$ cat src/rtl/ddls_arb_pkg.sv
// ddls_arb_pkg
//   Shared types and helpers for the DDLS round-robin arbiter.
//   - arb_state_t   : arbiter FSM states
//   - rr_next_grant : first set request bit searching upward from last+1,
//                     modulo n_req (requests padded to MAX_REQ bits)
package ddls_arb_pkg;

    localparam int MAX_REQ   = 8;
    localparam int MAX_IDX_W = 3;

    typedef enum logic [2:0] {
        IDLE,
        ISSUE,
        WAIT_BUSY,
        WAIT_DONE,
        RESP
    } arb_state_t;

    // Returns 0 when no request is set; callers qualify with |req.
    function automatic logic [MAX_IDX_W-1:0] rr_next_grant(
        input logic [MAX_REQ-1:0]   req,
        input int                   n_req,
        input logic [MAX_IDX_W-1:0] last
    );
        logic [MAX_IDX_W-1:0] g;
        logic [MAX_IDX_W-1:0] idx3;
        logic                 found;
        int                   idx;
        g     = '0;
        found = 1'b0;
        for (int k = 1; k <= MAX_REQ; k++) begin
            idx  = (int'(last) + k) % n_req;
            idx3 = MAX_IDX_W'(idx);
            if (!found && (k <= n_req) && req[idx3]) begin
                g     = idx3;
                found = 1'b1;
            end
        end
        return g;
    endfunction

endpackage

$ cat src/rtl/rr_grant.sv
// rr_grant
//   Combinational round-robin pick.
//   Ports:
//     req_valid [N_REQ]  pending requests
//     last      [IDX_W]  most recently granted index
//     g         [IDX_W]  next grant (meaningful only when any=1)
//     any                at least one request pending
module rr_grant
    import ddls_arb_pkg::*;
#(
    parameter  int N_REQ = 4,
    localparam int IDX_W = $clog2(N_REQ)
) (
    input  logic [N_REQ-1:0] req_valid,
    input  logic [IDX_W-1:0] last,
    output logic [IDX_W-1:0] g,
    output logic             any
);

    logic [MAX_REQ-1:0]   req_pad;
    logic [MAX_IDX_W-1:0] last_pad;
    logic [MAX_IDX_W-1:0] g_full;

    assign req_pad  = MAX_REQ'(req_valid);
    assign last_pad = MAX_IDX_W'(last);
    assign g_full   = rr_next_grant(req_pad, N_REQ, last_pad);
    assign g        = IDX_W'(g_full);
    assign any      = |req_valid;

endmodule

$ cat src/rtl/ddls_rr_arbiter.sv
// ddls_rr_arbiter
//   Shares one DDLS Basic-handshake worker between N_REQ requesters with
//   round-robin fairness. One transaction in flight at a time.
//   Optional watchdog: define DDLS_ARB_TIMEOUT_EN to abandon a job after
//   TIMEOUT_CYC wait cycles and answer it with rsp_err=1, rsp_data=0.
//   Ports:
//     clk, rst           clock, synchronous active-high reset
//     req_valid/req_data per-requester request, held until req_ack
//     req_ack            one-hot pulse, request taken
//     rsp_valid          one-hot pulse to the granted requester
//     rsp_data, rsp_err  result and timeout flag, qualified by rsp_valid
//     wk_valid/wk_data_in  worker start pulse and operand
//     wk_ready/wk_data_out worker idle/result-valid and result
//   All outputs are registered.
module ddls_rr_arbiter
    import ddls_arb_pkg::*;
#(
    parameter int N_REQ       = 4,
    parameter int DATA_W      = 8,
    parameter int RES_W       = 4,
    parameter int TIMEOUT_CYC = 255
) (
    input  logic                    clk,
    input  logic                    rst,
    input  logic [N_REQ-1:0]        req_valid,
    input  logic [N_REQ*DATA_W-1:0] req_data,
    output logic [N_REQ-1:0]        req_ack,
    output logic [N_REQ-1:0]        rsp_valid,
    output logic [RES_W-1:0]        rsp_data,
    output logic                    rsp_err,
    output logic                    wk_valid,
    output logic [DATA_W-1:0]       wk_data_in,
    input  logic                    wk_ready,
    input  logic [RES_W-1:0]        wk_data_out
);

    localparam int IDX_W = $clog2(N_REQ);

    generate
        if (N_REQ < 2 || N_REQ > MAX_REQ || TIMEOUT_CYC < 1) begin : g_bad_cfg
            $error("ddls_rr_arbiter: N_REQ must be 2..8 and TIMEOUT_CYC >= 1");
        end
    endgenerate

    arb_state_t          state_q, state_n;
    logic [IDX_W-1:0]    g_q, g_n;
    logic [IDX_W-1:0]    last_q, last_n;
    logic [N_REQ-1:0]    req_ack_q, req_ack_n;
    logic [N_REQ-1:0]    rsp_valid_q, rsp_valid_n;
    logic [RES_W-1:0]    rsp_data_q, rsp_data_n;
    logic                wk_valid_q, wk_valid_n;
    logic [DATA_W-1:0]   wk_data_q, wk_data_n;

    logic [IDX_W-1:0]    pick;
    logic                any;
    logic                issue_ok;

    function automatic logic [N_REQ-1:0] onehot(input logic [IDX_W-1:0] i);
        return N_REQ'(1) << i;
    endfunction

    rr_grant #(.N_REQ(N_REQ)) u_grant (
        .req_valid (req_valid),
        .last      (last_q),
        .g         (pick),
        .any       (any)
    );

`ifdef DDLS_ARB_TIMEOUT_EN
    localparam int CNT_W = $clog2(TIMEOUT_CYC + 1);

    logic [CNT_W-1:0] cnt_q, cnt_n;
    logic             rsp_err_q, rsp_err_n;
    logic             timed_out;

    // Counter value k means k wait cycles have already elapsed, so the
    // abort decision is taken in the TIMEOUT_CYC-th wait cycle.
    assign timed_out = (cnt_q == CNT_W'(TIMEOUT_CYC - 1));
    // An abandoned job may still be running: hold off until the worker is idle.
    assign issue_ok  = any && wk_ready;
    assign rsp_err   = rsp_err_q;
`else
    assign issue_ok  = any;
    assign rsp_err   = 1'b0;
`endif

    always_comb begin
        state_n     = state_q;
        g_n         = g_q;
        last_n      = last_q;
        req_ack_n   = '0;
        rsp_valid_n = '0;
        rsp_data_n  = '0;
        wk_valid_n  = 1'b0;
        wk_data_n   = wk_data_q;
`ifdef DDLS_ARB_TIMEOUT_EN
        cnt_n       = cnt_q;
        rsp_err_n   = 1'b0;
`endif
        case (state_q)
            IDLE: begin
                // Ack and start are registered here so they show up during ISSUE.
                if (issue_ok) begin
                    g_n        = pick;
                    wk_data_n  = req_data[pick*DATA_W +: DATA_W];
                    req_ack_n  = onehot(pick);
                    wk_valid_n = 1'b1;
                    state_n    = ISSUE;
                end
            end
            ISSUE: begin
                last_n  = g_q;
                state_n = WAIT_BUSY;
`ifdef DDLS_ARB_TIMEOUT_EN
                cnt_n   = '0;
`endif
            end
            WAIT_BUSY: begin
`ifdef DDLS_ARB_TIMEOUT_EN
                cnt_n = cnt_q + CNT_W'(1);
                if (timed_out) begin
                    rsp_valid_n = onehot(g_q);
                    rsp_err_n   = 1'b1;
                    state_n     = RESP;
                end else if (!wk_ready) begin
                    state_n = WAIT_DONE;
                end
`else
                if (!wk_ready) begin
                    state_n = WAIT_DONE;
                end
`endif
            end
            WAIT_DONE: begin
`ifdef DDLS_ARB_TIMEOUT_EN
                cnt_n = cnt_q + CNT_W'(1);
`endif
                // A real result wins over a coincident timeout.
                if (wk_ready) begin
                    rsp_valid_n = onehot(g_q);
                    rsp_data_n  = wk_data_out;
                    state_n     = RESP;
                end
`ifdef DDLS_ARB_TIMEOUT_EN
                else if (timed_out) begin
                    rsp_valid_n = onehot(g_q);
                    rsp_err_n   = 1'b1;
                    state_n     = RESP;
                end
`endif
            end
            RESP: begin
                state_n = IDLE;
            end
            default: begin
                state_n = IDLE;
            end
        endcase
    end

    always_ff @(posedge clk) begin
        if (rst) begin
            state_q     <= IDLE;
            g_q         <= '0;
            last_q      <= IDX_W'(N_REQ - 1);
            req_ack_q   <= '0;
            rsp_valid_q <= '0;
            rsp_data_q  <= '0;
            wk_valid_q  <= 1'b0;
            wk_data_q   <= '0;
        end else begin
            state_q     <= state_n;
            g_q         <= g_n;
            last_q      <= last_n;
            req_ack_q   <= req_ack_n;
            rsp_valid_q <= rsp_valid_n;
            rsp_data_q  <= rsp_data_n;
            wk_valid_q  <= wk_valid_n;
            wk_data_q   <= wk_data_n;
        end
    end

`ifdef DDLS_ARB_TIMEOUT_EN
    always_ff @(posedge clk) begin
        if (rst) begin
            cnt_q     <= '0;
            rsp_err_q <= 1'b0;
        end else begin
            cnt_q     <= cnt_n;
            rsp_err_q <= rsp_err_n;
        end
    end
`endif

    assign req_ack    = req_ack_q;
    assign rsp_valid  = rsp_valid_q;
    assign rsp_data   = rsp_data_q;
    assign wk_valid   = wk_valid_q;
    assign wk_data_in = wk_data_q;

endmodule

$ cat config.mk
export PLATFORM = ihp-sg13g2
export DESIGN_NAME = ddls_rr_arbiter
export DESIGN_NICKNAME = d
export VERILOG_FILES = /design/src/rtl/ddls_arb_pkg.sv /design/src/rtl/rr_grant.sv /design/src/rtl/ddls_rr_arbiter.sv
export SDC_FILE = /design/constraint.sdc
export NUM_CORES = 1
export LEC_CHECK = 0
export CORE_MARGIN = 25
export CORE_UTILIZATION = 39
export DETAILED_ROUTE_END_ITERATION = 7
export DONT_BUFFER_PORTS = 1
export GPL_TIMING_DRIVEN = 0
export PLACE_DENSITY = 0.6
export REMOVE_ABC_BUFFERS = 1
export SLEW_MARGIN = 25
export SYNTH_ARGS = -nofsm -noshare
export SYNTH_HDL_FRONTEND = slang
export SYNTH_SLANG_ARGS = --single-unit
$ cat constraint.sdc
create_clock -name clk -period 1.1 [get_ports clk]
set_input_delay 0.22 -clock clk [delete_from_list [all_inputs] [get_ports clk]]
set_output_delay 0.22 -clock clk [all_outputs]
set_load 0.03 [all_outputs]
==> results.py <==
metrics = {
    "run_status": {
        "status": "finished with violations",
        "violations": "negative setup slack",
    },
    "pwr": {
        "peakVddDrop_uv": 5217,
        "pwr_density_cell_nw_per_um2": 808.6,
        "pwr-share-comb_pct": 15.5,
        "p_clk_share_pct": 15.7,
        "p_sw_w": 0.0004710,
        "power.leakage_nw": 205.0,
        "pwr-share-seq_pct": 68.8,
        "p_sw_share_pct": 19.95,
        "intPower_w": 0.001889,
    },
    "setup_path": {
        "cpMaxStageDelayCell": "dfrbpq_2",
        "worstPathMaxFanout": 8,
        "path_class": "flop to flop",
        "cp_num_buf_inv": 2,
        "arrival_ns": 1.21,
        "cp_top_family": "simple AND/OR/NAND/NOR gates",
        "crit_chain": "nand2b_1, a21o_1, nand3_1, buf_8, buf_16, mux2_1, a22oi_1, nand2_1",
        "crit_path_end_kind": "flop",
        "critPathLaunchType": "flop",
        "worst_path_largest_cell_delay_ns": 0.20,
        "required_ns": 1.18,
    },
    "final_layout": {
        "multi_input_area_um2": 1032,
        "fill_cells": 350,
        "area_growth_pct": 17.02,
        "drive_above_1_share_pct": 11.70,
        "seqCellArea_um2": 1374,
        "layout.nets": 216,
        "fin_util_pct": 48.76,
        "antennaDiodeCount": 0,
    },
    "grt": {
        "antenna_found_initial": 0,
        "grt_pass1_wl_um": 7444,
        "grt_pass1_vias": 971,
        "grt_usage_pct": 4.171,
        "grt_max_degree": 9,
        "overflow": 0,
    },
    "floorplanning": {
        "placementRows": 20,
        "die_area_um2": 16890,
        "ios": 65,
        "taps": 0,
        "die_w_um": 130.0,
        "die_h_um": 130.0,
        "initial_core_util_pct": 41.67,
        "core-area_um2": 5988,
    },
    "clocking": {
        "htreeDepth": 2,
        "cts_root_buffer": "buf_4",
        "cts.sinks": 28,
        "holdBufCountCts": 0,
        "clockBufferDepth": 2,
        "clk_latency_ns": 0.19,
        "cts_made_buffers": 5,
        "cts_tree": "done",
        "clkTransAtPathRegs_ns": 0.05,
    },
    "yosys": {
        "synth_compound_area_share_pct": 6.898,
        "synth_area_um2": 2495,
        "synthSimpleGateAreaFrac_pct": 21.31,
        "syn_inst": 131,
        "synthXorXnorAreaFrac_pct": 0,
        "ys_seq_elements": 28,
        "synth.area.mux_share_pct": 13.09,
        "yosysUniqueCellTypes": 25,
        "yosysSeqAreaShare_pct": 54.99,
        "synth.avg_cell_area_um2": 19.04,
        "ys_warn_count": 1,
        "synth-main-ff-cell": "dfrbpq_1",
        "synth_comb_area_leader": "simple AND/OR/NAND/NOR gates",
    },
    "detailed_routing": {
        "wl_metal3_um": 2408,
        "drc": 0,
        "wire_per_inst_um": 29.82,
        "top_layer": "Metal4",
        "avgViaCountPerCell": 5.415,
        "ant_nets": 0,
        "via_count": 926,
        "dr_wl_metal4_um": 17,
        "first_pass_iters": 3,
        "drtIter0Drc": 44,
        "metal2_length_um": 2674,
        "wirelength_um": 5100,
    },
    "placement": {
        "finalWeightedCongestion": 0.5894,
        "detailed_place_hpwl_um": 4311,
        "port-buffer-count": 0,
        "pre_cts_ws_ns": -0.1877,
    },
    "sta": {
        "period_minus_slack_ns": 1.132,
        "skew_ns": 0.008868,
        "tightest_slew_ns": 0.3604,
        "drv_fanout": 0,
        "rsz0062_at_grt": "yes",
        "relSlewSlack_pct": 85.63,
        "period_share_pct": 102.9,
        "hold_viol_final": 0,
        "setup_ws_ns": -0.03163,
        "timing.fmax_mhz": 883.7,
        "hold_ws_ns": 0.07614,
        "finalSetupViolCount": 3,
        "drv_slew": 0,
    },
    "job": {
        "drv_cap": 0,
    },
    "min_path": {
        "holdCritPathClass": "primary input to flop",
    },
}
-- area by class of cell --
| type | instances | area share, % |
|---|---|---|
| Clock buffer | 5 | 2.486 |
| Inverter | 2 | 0.4351 |
| Multi-Input combinational cell | 94 | 35.36 |
| Timing Repair Buffer | 13 | 7.458 |
| Tie cell | 29 | 7.209 |
| Sequential cell | 28 | 47.05 |
-- synth_stat cells (all sizes together), types with 2 or more instances --
library cell / n / area share, %
and2: 8 / 2.9
a21oi: 4 / 1.5
a22oi: 8 / 3.5
nor3: 2 / 1.0
nor2: 10 / 3.1
nand2: 18 / 5.2
or2: 3 / 1.1
buf: 5 / 2.6
nand2b: 2 / 0.73
nand3: 2 / 0.73
o21ai: 4 / 1.5
inv: 2 / 0.51
mux2: 18 / 13
dfrbpq: 28 / 55
nor4: 2 / 1.7
nor2b: 11 / 4.3
-- layer usage --
metal   vias to the layer above  GRT usage [%]
Metal1                      522              -
Metal3                        4          7.146
Metal5                        -              0
Metal4                        0              0
Metal2                      400          9.815
-- layout by cell type, fill, tap and decap left out, drive strengths merged --
master,instances
tielo,1
a22oi,8
nor4,2
nor2b,11
nor3,2
nand2b,2
nand2,18
or2,3
mux2,18
nor2,10
and3,1
a21o,1
inv,2
and2,8
buf,18
o21ai,4
dfrbpq,28
tiehi,28
nand3,2
a21oi,4
-- sequential cells by signal (all words and copies together), names as in the netlist --
name        flops
rsp_valid       4
wk_valid        1
rsp_data        4
req_ack         4
g_q             2
last_q          2
wk_data_in      8
state_q         3
-- per-stage QoR --
stage	instances	setup TNS, ns	total power [W]	area (µm²)
after floorplan	153	-4.590	0.001849	2625
after global placement	153	-7.359	0.001906	2625
after detailed placement	158	-1.740	0.001920	2662
after CTS	165	-0.01439	0.002332	2814
after global routing	171	-0.4286	0.002451	2919
final	171	-0.04854	0.002361	2919
-- cells by family after synthesis --
group           count (synthesis)
other cells                     2
simple gates                   59
flops                          28
buf+inv                         7
compound gates                 17
mux                            18
-- power groups by stage --
stage / Clock (W) / Sequential, W / Combinational, W
final: 0.000371 / 0.00162 / 0.000366
after floorplan: 0 / 0.00162 / 0.000232
after global placement: 0 / 0.00164 / 0.000262
after CTS: 0.000384 / 0.00163 / 0.000322
after global routing: 0.000418 / 0.00163 / 0.000398
after detailed placement: 0 / 0.00165 / 0.000274
-- worst paths after layout --
check                           startpoint       endpoint  slack [ns]  depth (start not counted)
worst max-delay path             last_q[0]  wk_data_in[5]       -0.03                          8
worst min-delay path                   rst         g_q[1]        0.08                          1
worst max register to register   last_q[0]  wk_data_in[5]       -0.03                          8
worst min register to register      g_q[0]   rsp_valid[0]        0.33                          1
-- repair_timing --
action                                  4_1_cts  5_1_grt
gates resized for setup                      11        6
pin swaps                                     1       13
cloned                                        0        0
setup buffers                                 2        6
endpoints found under the setup margin       11       13
No activity file was read; power rests on OpenSTA's default activity.
